## src/rtl/alu_seq_driver.sv

```systemverilog
// Command sequencer for the 16-bit combinational arithmetic unit.
// Runs each command as one pass, or as two carry-chained passes for 2*DATA_W operands.
// The result is returned on a valid/ready response port.
// Optional build macro: ALU_SEQ_ILLEGAL_CHK_EN. When it is defined, selects 4'b1101..4'b1111
// are rejected with rsp_err=1 and never reach the ALU.
`timescale 1ns / 1ps

module alu_seq_driver #(
  parameter int unsigned DATA_W = 16,
  parameter int unsigned SEL_W  = 4
) (
  input  logic                clk,
  input  logic                rst_n,
  input  logic                cmd_valid,
  output logic                cmd_ready,
  input  logic [SEL_W-1:0]    cmd_sel,
  input  logic                cmd_wide,
  input  logic [2*DATA_W-1:0] cmd_a,
  input  logic [2*DATA_W-1:0] cmd_b,
  input  logic                cmd_cin,
  output logic [SEL_W-1:0]    alu_sel,
  output logic [DATA_W-1:0]   alu_a,
  output logic [DATA_W-1:0]   alu_b,
  output logic                alu_cin,
  input  logic [DATA_W-1:0]   alu_out,
  input  logic                alu_cout,
  input  logic                alu_compare,
  output logic                rsp_valid,
  input  logic                rsp_ready,
  output logic [2*DATA_W-1:0] rsp_data,
  output logic                rsp_cout,
  output logic                rsp_compare,
  output logic                rsp_err
);

  typedef enum logic [1:0] {StIdle, StLo, StHi, StResp} state_e;

  state_e                state_q, state_d;
  logic                  wide_q, wide_d;
  logic [DATA_W-1:0]     a_hi_q, a_hi_d;
  logic [DATA_W-1:0]     b_hi_q, b_hi_d;
  logic [SEL_W-1:0]      alu_sel_q, alu_sel_d;
  logic [DATA_W-1:0]     alu_a_q, alu_a_d;
  logic [DATA_W-1:0]     alu_b_q, alu_b_d;
  logic                  alu_cin_q, alu_cin_d;
  logic [2*DATA_W-1:0]   rsp_data_q, rsp_data_d;
  logic                  rsp_cout_q, rsp_cout_d;
  logic                  rsp_compare_q, rsp_compare_d;
  logic                  rsp_err_q, rsp_err_d;
  logic                  sel_illegal;

`ifdef ALU_SEQ_ILLEGAL_CHK_EN
  assign sel_illegal = (cmd_sel == SEL_W'(4'b1101)) || (cmd_sel == SEL_W'(4'b1110)) ||
                       (cmd_sel == SEL_W'(4'b1111));
`else
  assign sel_illegal = 1'b0;
`endif

  // Next-state decode; ALU operand registers are loaded for the state being entered.
  always_comb begin
    state_d       = state_q;
    wide_d        = wide_q;
    a_hi_d        = a_hi_q;
    b_hi_d        = b_hi_q;
    alu_sel_d     = alu_sel_q;
    alu_a_d       = alu_a_q;
    alu_b_d       = alu_b_q;
    alu_cin_d     = alu_cin_q;
    rsp_data_d    = rsp_data_q;
    rsp_cout_d    = rsp_cout_q;
    rsp_compare_d = rsp_compare_q;
    rsp_err_d     = rsp_err_q;
    unique case (state_q)
      StIdle: begin
        alu_sel_d = '0;
        alu_a_d   = '0;
        alu_b_d   = '0;
        alu_cin_d = 1'b0;
        if (cmd_valid) begin
          wide_d        = cmd_wide;
          a_hi_d        = cmd_a[2*DATA_W-1:DATA_W];
          b_hi_d        = cmd_b[2*DATA_W-1:DATA_W];
          rsp_data_d    = '0;
          rsp_cout_d    = 1'b0;
          rsp_compare_d = 1'b0;
          rsp_err_d     = sel_illegal;
          if (sel_illegal) begin
            state_d = StResp;
          end else begin
            state_d   = StLo;
            alu_sel_d = cmd_sel;
            alu_a_d   = cmd_a[DATA_W-1:0];
            alu_b_d   = cmd_b[DATA_W-1:0];
            alu_cin_d = cmd_cin;
          end
        end
      end
      StLo: begin
        rsp_data_d    = {{DATA_W{1'b0}}, alu_out};
        rsp_cout_d    = alu_cout;
        rsp_compare_d = alu_compare;
        if (wide_q) begin
          state_d   = StHi;
          alu_a_d   = a_hi_q;
          alu_b_d   = b_hi_q;
          // The low-pass carry is registered straight into the upper pass carry-in.
          alu_cin_d = alu_cout;
        end else begin
          state_d = StResp;
        end
      end
      StHi: begin
        rsp_data_d    = {alu_out, rsp_data_q[DATA_W-1:0]};
        rsp_cout_d    = alu_cout;
        rsp_compare_d = rsp_compare_q & alu_compare;
        state_d       = StResp;
      end
      StResp: begin
        if (rsp_ready) begin
          state_d   = StIdle;
          alu_sel_d = '0;
          alu_a_d   = '0;
          alu_b_d   = '0;
          alu_cin_d = 1'b0;
        end
      end
      default: state_d = StIdle;
    endcase
  end

  // State and datapath registers with synchronous active-low reset.
  always_ff @(posedge clk) begin
    if (!rst_n) begin
      state_q       <= StIdle;
      wide_q        <= 1'b0;
      a_hi_q        <= '0;
      b_hi_q        <= '0;
      alu_sel_q     <= '0;
      alu_a_q       <= '0;
      alu_b_q       <= '0;
      alu_cin_q     <= 1'b0;
      rsp_data_q    <= '0;
      rsp_cout_q    <= 1'b0;
      rsp_compare_q <= 1'b0;
      rsp_err_q     <= 1'b0;
    end else begin
      state_q       <= state_d;
      wide_q        <= wide_d;
      a_hi_q        <= a_hi_d;
      b_hi_q        <= b_hi_d;
      alu_sel_q     <= alu_sel_d;
      alu_a_q       <= alu_a_d;
      alu_b_q       <= alu_b_d;
      alu_cin_q     <= alu_cin_d;
      rsp_data_q    <= rsp_data_d;
      rsp_cout_q    <= rsp_cout_d;
      rsp_compare_q <= rsp_compare_d;
      rsp_err_q     <= rsp_err_d;
    end
  end

  // cmd_ready is also gated by rst_n so nothing is offered while reset is held.
  assign cmd_ready   = rst_n && (state_q == StIdle);
  assign rsp_valid   = (state_q == StResp);
  assign alu_sel     = alu_sel_q;
  assign alu_a       = alu_a_q;
  assign alu_b       = alu_b_q;
  assign alu_cin     = alu_cin_q;
  assign rsp_data    = rsp_data_q;
  assign rsp_cout    = rsp_cout_q;
  assign rsp_compare = rsp_compare_q;
  assign rsp_err     = rsp_err_q;

endmodule

```

## config.mk

```make
export PLATFORM = ihp-sg13g2
export DESIGN_NAME = alu_seq_driver
export DESIGN_NICKNAME = d
export VERILOG_FILES = /design/src/rtl/alu_seq_driver.sv
export SDC_FILE = /design/constraint.sdc
export NUM_CORES = 1
export LEC_CHECK = 0
export ABC_CLOCK_PERIOD_IN_PS = 1200
export BUFFER_PORTS_ARGS = -buffer_cell sg13g2_buf_2
export CELL_PAD_IN_SITES_DETAIL_PLACEMENT = 0
export CELL_PAD_IN_SITES_GLOBAL_PLACEMENT = 1
export CORE_MARGIN = 20
export CORE_UTILIZATION = 43
export DETAILED_ROUTE_END_ITERATION = 10
export PLACE_DENSITY_LB_ADDON = 0.1
export RECOVER_POWER = 50
export SLEW_MARGIN = 40
export SYNTH_ARGS = -nofsm -noshare
export SYNTH_HDL_FRONTEND = slang
export SYNTH_SLANG_ARGS = --single-unit
```

## constraint.sdc

```tcl
create_clock -name clk -period 1.2 [get_ports clk]
set_clock_uncertainty 0.05 [all_clocks]
set_input_delay 0.24 -clock clk [delete_from_list [all_inputs] [get_ports clk]]
set_output_delay 0.24 -clock clk [all_outputs]
set_load 0.02 [all_outputs]
```

After elaboration in Yosys (flattened, before gate mapping)
Index checks and enable logic that the tools add are counted.
{"block": "totals", "regBits": 106, "input_bits": 92, "output_inout_bits": 74, "wordCells": 58}
{"block": "op_classes", "n_eq_ne": 6, "muxes": 23, "bitwise": 2, "n_reduce_logical": 15}
{"op": "case mux 16 bit (3 select lines)", "n": 2}
{"op": "case mux 32 bit (3 select lines)", "n": 1}
{"op": "2-to-1 mux 16 bit", "n": 5}
{"op": "2-to-1 mux 32 bit", "n": 1}
{"op": "AND reduction 2 bit", "n": 5}
{"op": "2-to-1 mux 4 bit", "n": 2}
{"op": "case mux 2 bit (4 select lines)", "n": 1}
{"op": "case mux 4 bit (2 select lines)", "n": 1}
{"op": "case mux 1 bit (3 select lines)", "n": 2}
{"op": "AND reduction 3 bit", "n": 2}
{"op": "nonzero test 2 bit", "n": 3}
{"op": "nonzero test 3 bit", "n": 2}
{"op": "2-to-1 mux 1 bit", "n": 5}
{"op": "== test 2 bit, second input constant", "n": 2}
{"op": "2-to-1 mux 2 bit", "n": 2}
{"op": "!= test 2 bit, second input constant", "n": 2}
{"op": "== test 2 x 1 -> 1 bit, second input constant", "n": 1}
{"op": "logical NOT 2 bit", "n": 1}
{"op": "!= test 2 x 1 -> 1 bit, second input constant", "n": 1}
{"op": "case mux 1 bit (2 select lines)", "n": 1}
{"op": "OR reduction 2 bit", "n": 1}
{"op": "AND 1 bit", "n": 1}
{"op": "logical AND 1 bit", "n": 1}
{"op": "NOT 1 bit", "n": 1}

Logic depth before layout (Yosys ltp)
Gate-level depths: netlist (run 1).
{"block": "logic_depth", "depth_word": 4, "depth_mapped": 8, "ltp_nobuf": 4}

Worst setup path after synthesis (run 1)
Ideal clock, no wire load.
{"block": "synth_timing", "path_type": "register -> register", "start": "register state_q[0]", "end": "register alu_b_q[3] (netlist: alu_b[3])", "setup_time_ns": 0.131, "arrival_time_ns": 0.837, "required_ns": 1.019, "slack_ns": 0.182, "path_stages_with_launch": 9, "path_buffers": 4, "synth_period_minus_slack_ns": 1.018, "path_cell_list": "dfrbpq_1 buf_16 nand3_1 o21ai_1 buf_4 buf_16 buf_16 and2_1 nor3_2"}
{"block": "synth_via", "elab_chain_cells": 3, "elab_cells_between_ends": 8, "cone_classes": "4 x eq/ne; 1 x mux; 3 x reduce/logical"}
{"element": "from (decl)", "line": "38", "source": "state_e state_q, state_d;"}
{"element": "from (signal assigned)", "line": "134", "source": "state_q <= StIdle;"}
{"element": "from (signal assigned)", "line": "147", "source": "state_q <= state_d;"}
{"element": "== test 2 x 1 -> 1 bit (tied with other cells)", "line": "73", "source": "unique case (state_q)"}
{"element": "!= test 2 bit (no line) (tied with other cells)"}
{"element": "AND reduction 3 bit (no line)"}
{"element": "to (signal assigned)", "line": "153", "source": "alu_b_q <= alu_b_d;"}
{"element": "to (decl)", "line": "44", "source": "logic [DATA_W-1:0] alu_b_q, alu_b_d;"}
Several ways; a longest one is shown, not always the timed one.
A chain may end at the register's enable or synchronous reset.

Worst setup path in the final report (run 1)
{"block": "layout_timing", "start": "register state_q[1]", "end": "output rsp_valid"}
{"block": "layout_via", "elab_chain_cells": 1}
{"element": "== test 2 bit", "line": "164", "source": "assign rsp_valid = (state_q == StResp);"}
{"element": "to (decl)", "line": "28", "source": "output logic rsp_valid,"}
No other way between the ends.

==> metrics.md, run 1 <==
| Metric | Value |
|---|---|
| Syn avg cell area | `19.8 um^2` |
| Pre-CTS setup slack | `-0.0205 ns` |
| Gpl congestion | `0.559` |
| Synth top area cells | `dfrbpq_1 (54%), a22oi_1 (7.9%), and2_1 (6.7%), mux2_1 (6.2%), nor3_2 (5.1%)` |
| GR Util All Layers | `7.81%` |
| Antenna Violating Nets Remaining | `0` |
| Ys Warns | `1` |
| Critical Path Fanout Max | `8` |
| Cts hold-fix bufs | `0` |
| Overflow after GRT | `0` |
| Pre-antenna DRT Iters | `4` |
| Synth cell types | `26` |
| Synth Register Bits | `106` |
| Cells on worst reg2reg path | `7` |
| Final worst slack | `between 0.04 and 0.05 ns` |
| Max_cap viols | `0` |
| Maximum number of pins on one net before global-route repair | `17` |
| Clk slew on worst S/H paths | `about 0.030 ns` |
| Setup Crit Path Kind | `reg -> out` |
| Die area | `35900 um^2` |
| Metal2 usage | `19.6%` |
| Post-Synthesis Cells | `between 400 and 500` |
| Hold WC Path Type | `in -> reg` |
| CP Launch Point | `state_q[1]` |
| Top cells by count, synth | `dfrbpq_1 (106), and2_1 (71), a22oi_1 (70), nor2b_1 (36), mux2_1 (33)` |
| WHS Path Cells | `3` |
| Clock H-tree levels | `4` |
| Vias after detailed routing | `slightly above 4000` |
| I/O Buffers | `164` |
| Tightest Pin Transition | `between 0.2 and 0.25 ns` |
| Routed length per instance | `25.7 um` |
| Startpoint types | `flop` |
| Syn-to-layout area delta | `30.4%` |
| Vias in the first global route | `4545` |
| Setup repair after global routing missed its margin | `yes` |
| Worst r2r src | `state_q[0]` |
| Global-route wire length before repair | `31400 um` |
| Yosys top cell area share | `54.0%` |
| CP arrival | `0.86 ns` |
| Max-fanout violation count | `1` |
| Count leader, synth | `dfrbpq_1` |
| CTS tree | `done` |
| Final worst path period need | `1.15 ns` |
| Die height | `~190 um` |
| Die width | `about 190 um` |
| Core Rows | `38` |
| Clk buf depth | `2` |
| Residual DRC count | `0` |
| Power per standard cell area | `about 770 nW/um^2` |
| Clock Latency Late Sink | `0.30 ns` |
| Hold path startpoint | `cmd_sel[2]` |
| Post-synthesis sequential area ratio | `54.0%` |
| Routed wire length | `20700 um` |
| End of the worst hold path | `alu_sel[2]` |
| Critical Path End Type | `output port` |
| Iter 0 DRT Violations | `129` |
| Nets | `893` |
| Metal4 usage | `0%` |
| Final Setup Violations | `0` |
| Starting Density | `44.8%` |
| Synth Cell Area | `9620 um^2` |
| Final Hold Fails | `0` |
| Fin. max-slew vios | `0` |
| VDD IR max | `13000 uV` |
| Fmax | `0.867 GHz` |
| Minimum hold slack | `0.0883 ns` |
| Critical path required time | `~0.91 ns` |
| Final TNS setup | `0 ns` |
| R2r setup slk | `0.07 ns` |
| I/O pins | `166` |
| Main synth FF type | `dfrbpq_1` |
| Clk sinks | `between 100 and 150` |
| Tapcells | `0` |
| Via/cell ratio | `5.04` |
| Core area | `21400 um^2` |
| Synth area leader | `dfrbpq_1` |
| Failing checks | `max-fanout violations` |
| Initial antenna violation count | `0` |
| Total CTS buffers | `17` |
| Clock root buffer master | `buf_8` |
| Slew headroom | `between 90% and 100%` |
| Ant diodes | `0` |
| RR Endpoint | `wide_q` |
| Metal3 Usage GRT | `~12%` |
| DP Wirelength | `17200 um` |
| Status | `finished with violations` |
| Power Total | `9.64 mW` |
| LEAKAGE | `627 nW` |
| Busiest grt layer | `Metal2` |
| Util after Layout | `just under 60%` |
| Layout cell share with drive strength beyond 1 | `between 20% and 30%` |
| Tcrit/Tclk final | `96.1%` |
## metal layers
layer   wire (um)  part of all wire, %  vias up
Metal1          -                    -     2257
Metal2      11200                   54     1779
Metal5          0                    0        -
Metal3       9290                   45       22
Metal4        194                 0.94        0
## power by group
part	total [mW]	switching (mW)	internal, mW
combinational	1.35	0.716	0.635
sequential	5.25	0.106	5.14
clock	3.04	1.03	2.01
## worst max path at each step
stage	to	slack, ns	cells after the start
final	rsp_valid	0.05	5
after global routing	cmd_ready	-0.06	4
after CTS	rsp_valid	0.002	5
after floorplan	alu_b[3]	0.18	8
after global placement	alu_b[4]	0.02	7
after detailed placement	alu_b[3]	-0.02	7
## flip-flops by register name (all words and copies together), names as in the netlist
| signal | count |
|---|---|
| rsp_data | 32 |
| a_hi_q | 16 |
| alu_cin | 1 |
| alu_a | 16 |
| b_hi_q | 16 |
| alu_sel | 4 |
| wide_q | 1 |
| rsp_compare | 1 |
| rsp_cout | 1 |
| alu_b | 16 |
| state_q | 2 |
## layout by cell type (no fill, tap or decap)
cell type	synthesis	final
buf_2	13	113
tiehi	1	106
dfrbpq_1	106	104
buf_1	11	103
a22oi_1	70	70
and2_1	71	70
nor2b_1	36	36
mux2_1	33	33
nor2_2	31	31
nor3_2	30	30
nor2_1	27	27
inv_1	19	24
buf_16	8	16
buf_8	7	12
buf_4	4	8
a21oi_1	3	3
nor3_1	3	3
o21ai_1	2	2
nand2_1	3	2
dfrbpq_2	0	2
nand2_2	0	1
inv_2	0	1
and2_2	0	1
nand3_1	1	1
and3_1	1	1
or3_1	1	1
a21oi_2	1	1
or2_1	1	1
a221oi_1	1	1
tielo	1	1
## metrics by stage
step	std cells	instance area [um^2]
4_1_cts	800	12600
2_1_floorplan	590	10400
5_1_grt	805	12500
3_3_place_gp	777	11700
3_5_place_dp	777	11700
6_report	805	12500
## cells by family after synthesis
family / Yosys count / synth area share, %
muxes: 33 / 6.23
other: 2 / 0.151
DFF: 106 / 54.0
buffers and inverters: 62 / 9.23
and+or+nand+nor: 205 / 21.7
AOI/OAI and AO/OA: 77 / 8.67
## area by class of cell
| class | instances | area (um^2) |
|---|---|---|
| Clock buffer | 17 | 749 |
| Clock inverter | 6 | 32.7 |
| Fill cell | 1215 | 8910 |
| Inverter | 19 | 105 |
| Multi-Input combinational cell | 315 | 3530 |
| Sequential cell | 106 | 5200 |
| Tie cell | 107 | 777 |
| Timing Repair Buffer | 235 | 2150 |
## critical path, cell delays in order, from the launching register on
cell and delay (ns):
dfrbpq_2 0.21, buf_8 0.09, buf_1 0.09, nand2_2 0.06
inv_2 0.04, buf_8 0.08
## what timing repair did
item                       in CTS  in global routing
gates resized for setup         8                 12
setup buffers                   0                  5
setup endpoints to repair       1                 30
pin swaps                       0                  1
Power figures use the tool's default switching activity.
==> run 2, diff against run 1 <==
CORE_ASPECT_RATIO = 1.2   (was not set)
==> run 2 against run 1 <==
The flow still finishes with violations (max-fanout violations). Sequential power is essentially flat. Hold slack lost 0.0019 ns. Non-clock buffer count grew 2. Die area grew 0.14%. Cell count grew 0.25%. Combinational power is essentially flat. Maximum frequency grew 3.4%. Clock-buffer cell count is the same. First-iteration DRC count grew 25%. Routed wire length shrank 1.9%. Sequential share of layout area is essentially flat. Via count grew 0.47%. Critical path type is now reg -> reg. Largest cell class unchanged. Largest power group unchanged. Highest routed layer is now Metal5.
==> metrics.md, run 2 (synthesis gave the netlist of run 1 again) <==
| Metric | Value |
|---|---|
| Clk sinks | `106 (unchanged)` |
| Iter 0 DRT Violations | `161 (+25%)` |
| Most common cell after layout, fill and taps aside | `buf_2` |
| Vias in the first global route | `4516 (-0.64%)` |
| Vias after detailed routing | `4077 (+0.47%)` |
| Fmax | `0.896 GHz (+3.4%)` |
| Metal4 usage | `0% (unchanged)` |
| Status | `finished with violations` |
| I/O Buffers | `164 (unchanged)` |
| Clk buf depth | `2 (unchanged)` |
| Sequential Power Share | `54.5% (about the same)` |
| Layout cell share with drive strength beyond 1 | `25.9% (-0.93 points)` |
| Util after Layout | `57.9% (-0.53 points)` |
| Clock root buffer master | `buf_8` |
| Clk slew on worst S/H paths | `0.03 ns (about the same)` |
| Clock Latency Late Sink | `0.30 ns (about the same)` |
| GR Util All Layers | `7.73% (-0.075 points)` |
| DP Wirelength | `16900 um (-1.8%)` |
| Pre-antenna DRT Iters | `4 (unchanged)` |
| Die area | `36000 um^2 (+0.14%)` |
| Pre-CTS setup slack | `-0.0242 ns (-0.00371 ns)` |
| Fin. max-slew vios | `0 (unchanged)` |
| Final Setup Violations | `0 (unchanged)` |
| I/O pins | `166 (unchanged)` |
| Metal2 usage | `19.8% (+0.23 points)` |
| Final worst path period need | `1.12 ns (-0.0375 ns)` |
| Tcrit/Tclk final | `93.0% (-3.1 points)` |
| Tapcells | `0 (unchanged)` |
| Via/cell ratio | `5.05 (+0.22%)` |
| LEAKAGE | `637 nW (+1.6%)` |
| Setup repair after global routing missed its margin | `no` |
| Total CTS buffers | `17 (unchanged)` |
| Largest register FFs | `32 (unchanged)` |
| Max-fanout violation count | `1 (unchanged)` |
| Busiest grt layer | `Metal2` |
| CTS tree | `done` |
| Tightest Pin Transition | `0.223 ns (-0.00675 ns)` |
| Net Sw Power | `1.84 mW (-0.67%)` |
| Failing checks | `max-fanout violations` |
| Global-route wire length before repair | `30900 um (-1.6%)` |
| Core area | `21600 um^2 (+0.93%)` |
| Syn-to-layout area delta | `30.4% (about the same)` |
| Nets | `895 (+0.22%)` |
| Critical Path End Type | `flop` |
| Die height | `204 um (+7.5%)` |
| Power per standard cell area | `768 nW/um^2 (-0.13%)` |
| VDD IR max | `19200 uV (+48%)` |
| Overflow after GRT | `0 (unchanged)` |
| Initial antenna violation count | `0 (unchanged)` |
| Clock H-tree levels | `4 (unchanged)` |
| Max_cap viols | `0 (unchanged)` |
| Setup Crit Path Kind | `reg -> reg` |
| Metal3 Usage GRT | `12.0% (-0.46 points)` |
| Critical Path Fanout Max | `8 (unchanged)` |
| Combinational Power Share | `14.1% (about the same)` |
| Sw Share | `19.1% (-0.11 points)` |
| Gpl congestion | `0.541 (-3.1%)` |
| Final TNS setup | `0 ns (unchanged)` |
| Die width | `177 um (-6.9%)` |
| Starting Density | `44.4% (-0.41 points)` |
| Slew headroom | `91.1% (+0.27 points)` |
| Hold WC Path Type | `in -> reg` |
| Maximum number of pins on one net before global-route repair | `17 (unchanged)` |
| Most frequent cells in the layout | `buf_2 (111), buf_1 (110), tiehi (106), dfrbpq_1 (104)` |
| Ant diodes | `0 (unchanged)` |
| Routed wire length | `20300 um (-1.9%)` |
| Core Rows | `42 (+11%)` |
| Startpoint types | `flop` |
| Routed length per instance | `25.2 um (-2.1%)` |
| Antenna Violating Nets Remaining | `0 (unchanged)` |
| CP arrival | `1.24 ns (+0.38 ns)` |
| Critical path required time | `1.32 ns (+0.41 ns)` |
| Residual DRC count | `0 (unchanged)` |
| Final worst slack | `0.0840 ns (+0.0375 ns)` |
| Power Total | `9.63 mW (-0.12%)` |
| Power Internal | `7.79 mW (about the same)` |
| Final Hold Fails | `0 (unchanged)` |
| Minimum hold slack | `0.0864 ns (-0.00194 ns)` |
| Clock Power Share | `31.4% (about the same)` |
run 2: changes by cell type in the layout (fill, tap and decap cells not counted):
cell     before  now
inv_1        24   25
buf_2       113  111
buf_4         8    3
buf_1       103  110
buf_8        12   14
nand2_1       2    3
inv_2         1    0
nand2_2       1    0
run 2: layout make-up:
class                   instances  area (um^2)
clock inverters                 6         32.7
clock buffers                  17          749
fillers                      1218         9100
inverters                      19          103
repair buffers                237         2160
multi-input cells             315         3520
flip-flops and latches        106         5200
tie cells                     107          777
run 2: worst paths after layout:
| kind | endpoint | startpoint | slack, ns | cells past startpoint |
|---|---|---|---|---|
| max | rsp_data[1] | state_q[0] | 0.08 | 6 |
| min | alu_sel[2] | cmd_sel[2] | 0.09 | 3 |
| max reg2reg | rsp_data[1] | state_q[0] | 0.08 | 6 |
| min reg2reg | rsp_data[22] | rsp_data[22] | 0.25 | 2 |
run 2: power by group through the flow:
stage	combinational [mW]	clock, mW	sequential [mW]
after floorplan	0.928	0	5.38
after global placement	1.37	0	5.29
after detailed placement	1.39	0	5.30
after CTS	1.40	3.10	5.25
after global routing	1.49	3.22	5.27
final	1.36	3.03	5.25
run 2: metrics by stage:
stage	cell area [um^2]	cells
global route	12500	807
global placement	11800	782
detailed placement	11800	782
CTS	12600	807
floorplan	10400	590
finish	12500	807
run 2: repair_timing:
action,in CTS,in global routing
pin swaps,1,0
setup endpoints to repair,4,10
setup buffers,2,0
hold buffers,0,0
resized for setup,2,8
run 2: routing by layer:
layer   up-vias  routed length (um)
Metal1     2264                   -
Metal2     1757               11200
Metal3       54                8800
Metal4        2                 279
Metal5        -                   5
run 2: worst max-delay path, cell delays in order (launching register included):
cell	delay, ns
dfrbpq_2	0.21
buf_8	0.09
nor2b_1	0.12
buf_1	0.13
buf_1	0.20
a22oi_1	0.12
nor2_1	0.09
==> run 3, diff against run 2 <==
--- a/config.mk
+++ b/config.mk
@@ -7,3 +7,2 @@
 export LEC_CHECK = 0
-export ABC_CLOCK_PERIOD_IN_PS = 1200
 export BUFFER_PORTS_ARGS = -buffer_cell sg13g2_buf_2
--- a/constraint.sdc
+++ b/constraint.sdc
@@ -4,2 +4,2 @@
 set_output_delay 0.24 -clock clk [all_outputs]
-set_load 0.02 [all_outputs]
+set_load 0.005 [all_outputs]
==> run 3 against run 2 <==
The flow still finishes with violations (max-fanout violations). Critical path type unchanged. Sequential cell count did not move. Via count rose by 0.54%. Register-to-register slack got worse by 0.02 ns.
==> metrics.md, run 3 (synthesis gave the netlist of run 1 again) <==
| Metric | Value |
|---|---|
| GR Util All Layers | `7.83% (+0.099 points)` |
| Die width | `177 um (unchanged)` |
| Max-fanout violation count | `1 (unchanged)` |
| CP arrival | `1.26 ns (+0.02 ns)` |
| RR Endpoint | `alu_b[7]` |
| Clock Power Share | `31.8% (+0.4 points)` |
| Most common cell after layout, fill and taps aside | `buf_2` |
| Final Setup Violations | `0 (unchanged)` |
| Clk slew on worst S/H paths | `0.03 ns (about the same)` |
| Multi-input combinational cell area | `3520 um^2 (about the same)` |
| Combinational Power Share | `13.1% (-1.0 points)` |
| Util after Layout | `58.0% (about the same)` |
| Overflow after GRT | `0 (unchanged)` |
| Maximum number of pins on one net before global-route repair | `17 (unchanged)` |
| Die height | `204 um (unchanged)` |
| Setup repair after global routing missed its margin | `yes` |
| Die area | `36000 um^2 (unchanged)` |
| Failing checks | `max-fanout violations` |
| Final worst path period need | `1.14 ns (+0.0242 ns)` |
| Cells on worst reg2reg path | `7 (+1)` |
| Setup Crit Path Kind | `reg -> reg` |
| Vias after detailed routing | `4099 (+0.54%)` |
| Clock H-tree levels | `4 (unchanged)` |
| Metal4 usage | `0% (unchanged)` |
| Fmax | `0.877 GHz (-2.1%)` |
| Worst r2r src | `state_q[0]` |
| Post-route insts no fill | `803 (-0.50%)` |
| Residual DRC count | `0 (unchanged)` |
| Total CTS buffers | `17 (unchanged)` |
| Power Internal | `7.79 mW (about the same)` |
| Dpl cells | `779 (-0.38%)` |
| Net Sw Power | `1.75 mW (-4.8%)` |
| Largest register FFs | `32 (unchanged)` |
| Starting Density | `44.4% (unchanged)` |
| Sw Share | `18.3% (-0.75 points)` |
| R2r setup slk | `0.06 ns (-0.02 ns)` |
| Startpoint types | `flop` |
| Clock Latency Late Sink | `0.30 ns (about the same)` |
| Metal2 usage | `20.3% (+0.45 points)` |
| VDD IR max | `36900 uV (+92%)` |
| Clock root buffer master | `buf_8` |
| Initial antenna violation count | `0 (unchanged)` |
| Max_cap viols | `0 (unchanged)` |
| LEAKAGE | `647 nW (+1.6%)` |
| Power Total | `9.54 mW (-0.89%)` |
| Critical Path End Type | `flop` |
| Hold path startpoint | `alu_out[3]` |
| Tightest Pin Transition | `0.259 ns (+0.0361 ns)` |
| DP Wirelength | `17100 um (+1.4%)` |
| CP Launch Point | `state_q[0]` |
| Sequential Power Share | `55.1% (+0.6 points)` |
| Syn-to-layout area delta | `30.5% (about the same)` |
| Power per standard cell area | `761 nW/um^2 (-0.98%)` |
| Metal3 Usage GRT | `12.0% (unchanged)` |
| Final Hold Fails | `0 (unchanged)` |
| End of the worst hold path | `rsp_data[19]` |
| Iter 0 DRT Violations | `158 (-1.9%)` |
| Filler instances | `1191 (-2.2%)` |
| Critical Path Fanout Max | `8 (unchanged)` |
| Ant diodes | `0 (unchanged)` |
| I/O Buffers | `164 (unchanged)` |
| Tapcells | `0 (unchanged)` |
| WHS Path Cells | `3 (unchanged)` |
| I/O pins | `166 (unchanged)` |
| Nets | `891 (-0.45%)` |
| Routed wire length | `20900 um (+2.9%)` |
| Routed length per instance | `26.1 um (+3.4%)` |
| Gpl congestion | `0.541 (about the same)` |
| Status | `finished with violations` |
| Most frequent cells in the layout | `buf_2 (188), tiehi (106), dfrbpq_1 (104), and2_1 (71), a22oi_1 (70)` |
| Global-route wire length before repair | `31300 um (+1.0%)` |
| Hold WC Path Type | `in -> reg` |
| Via/cell ratio | `5.10 (+1.0%)` |
| Core area | `21600 um^2 (unchanged)` |
| Slew headroom | `89.7% (-1.4 points)` |
| Clk sinks | `106 (unchanged)` |
| Reg area | `5200 um^2 (unchanged)` |
| Critical path required time | `1.32 ns (about the same)` |
| Vias in the first global route | `4439 (-1.7%)` |
| Layout cell share with drive strength beyond 1 | `34.7% (+8.8 points)` |
| Tcrit/Tclk final | `95.0% (+2.0 points)` |
| Fin. max-slew vios | `0 (unchanged)` |
| Clk buf depth | `2 (unchanged)` |
| Core Rows | `42 (unchanged)` |
| Busiest grt layer | `Metal2` |
| CTS tree | `done` |
| Pre-antenna DRT Iters | `4 (unchanged)` |
| Cts hold-fix bufs | `0 (unchanged)` |
| Antenna Violating Nets Remaining | `0 (unchanged)` |
-- run 3: cell count changes in the layout (fill, tap and decap cells not counted) --
| cell | change |
|---|---|
| and2_1 | +1 |
| and2_2 | -1 |
| buf_1 | -75 |
| buf_2 | +77 |
| buf_8 | -6 |
-- run 3: worst max-delay path by stage --
| stage | depth (start not counted) | end |
|---|---|---|
| 6_report | 7 | alu_b[7] |
| 5_1_grt | 7 | alu_b[7] |
| 4_1_cts | 4 | rsp_valid |
| 3_5_place_dp | 7 | alu_a[3] |
| 3_3_place_gp | 7 | alu_a[1] |
| 2_1_floorplan | 8 | alu_b[3] |
-- run 3: layer usage --
metal   vias to the layer above  routed length, um
Metal5                        -                  0
Metal3                       34               8840
Metal1                     2258                  -
Metal2                     1807              11900
Metal4                        0                171
-- run 3: power groups by stage --
stage               sequential [mW]  combinational [mW]  clock (mW)
floorplan                      5.27               0.925           0
global placement               5.29                1.23           0
detailed placement             5.30                1.25           0
CTS                            5.25                1.25        3.11
global route                   5.27                1.38        3.23
finish                         5.25                1.25        3.04
-- run 3: repair_timing --
item,4_1_cts,5_1_grt
setup endpoints to repair,8,53
resized for setup,2,5
setup buffers,0,1
pin swaps,0,1
endpoints found under the hold margin,0,0
-- run 3: area by class of cell --
class	count	share of cell area, %
sequential	106	41.4
multi-input combinational	315	28.1
timing repair buffer	233	17.3
tie	107	6.19
clock buffer	17	5.97
inverter	19	0.824
clock inverter	6	0.260
-- run 3: critical path, stage by stage (launching register included) --
cell and delay, ns:
dfrbpq_2 0.21, buf_2 0.11, nor2b_1 0.11, buf_4 0.16, buf_4 0.13, a22oi_1 0.08, and2_1 0.11, nor3_2 0.06
-- run 3: per-stage QoR --
step	hold slack (ns)	TNS [ns]	cell area [um^2]	setup slack, ns
after floorplan	0.235	0	10400	0.182
after global placement	0.237	0	11700	0.0199
after detailed placement	0.245	-0.0313	11700	-0.00900
after CTS	0.0590	0	12500	0.00447
after global routing	0.0594	-0.0849	12500	-0.0259
final	0.0917	0	12500	0.0598
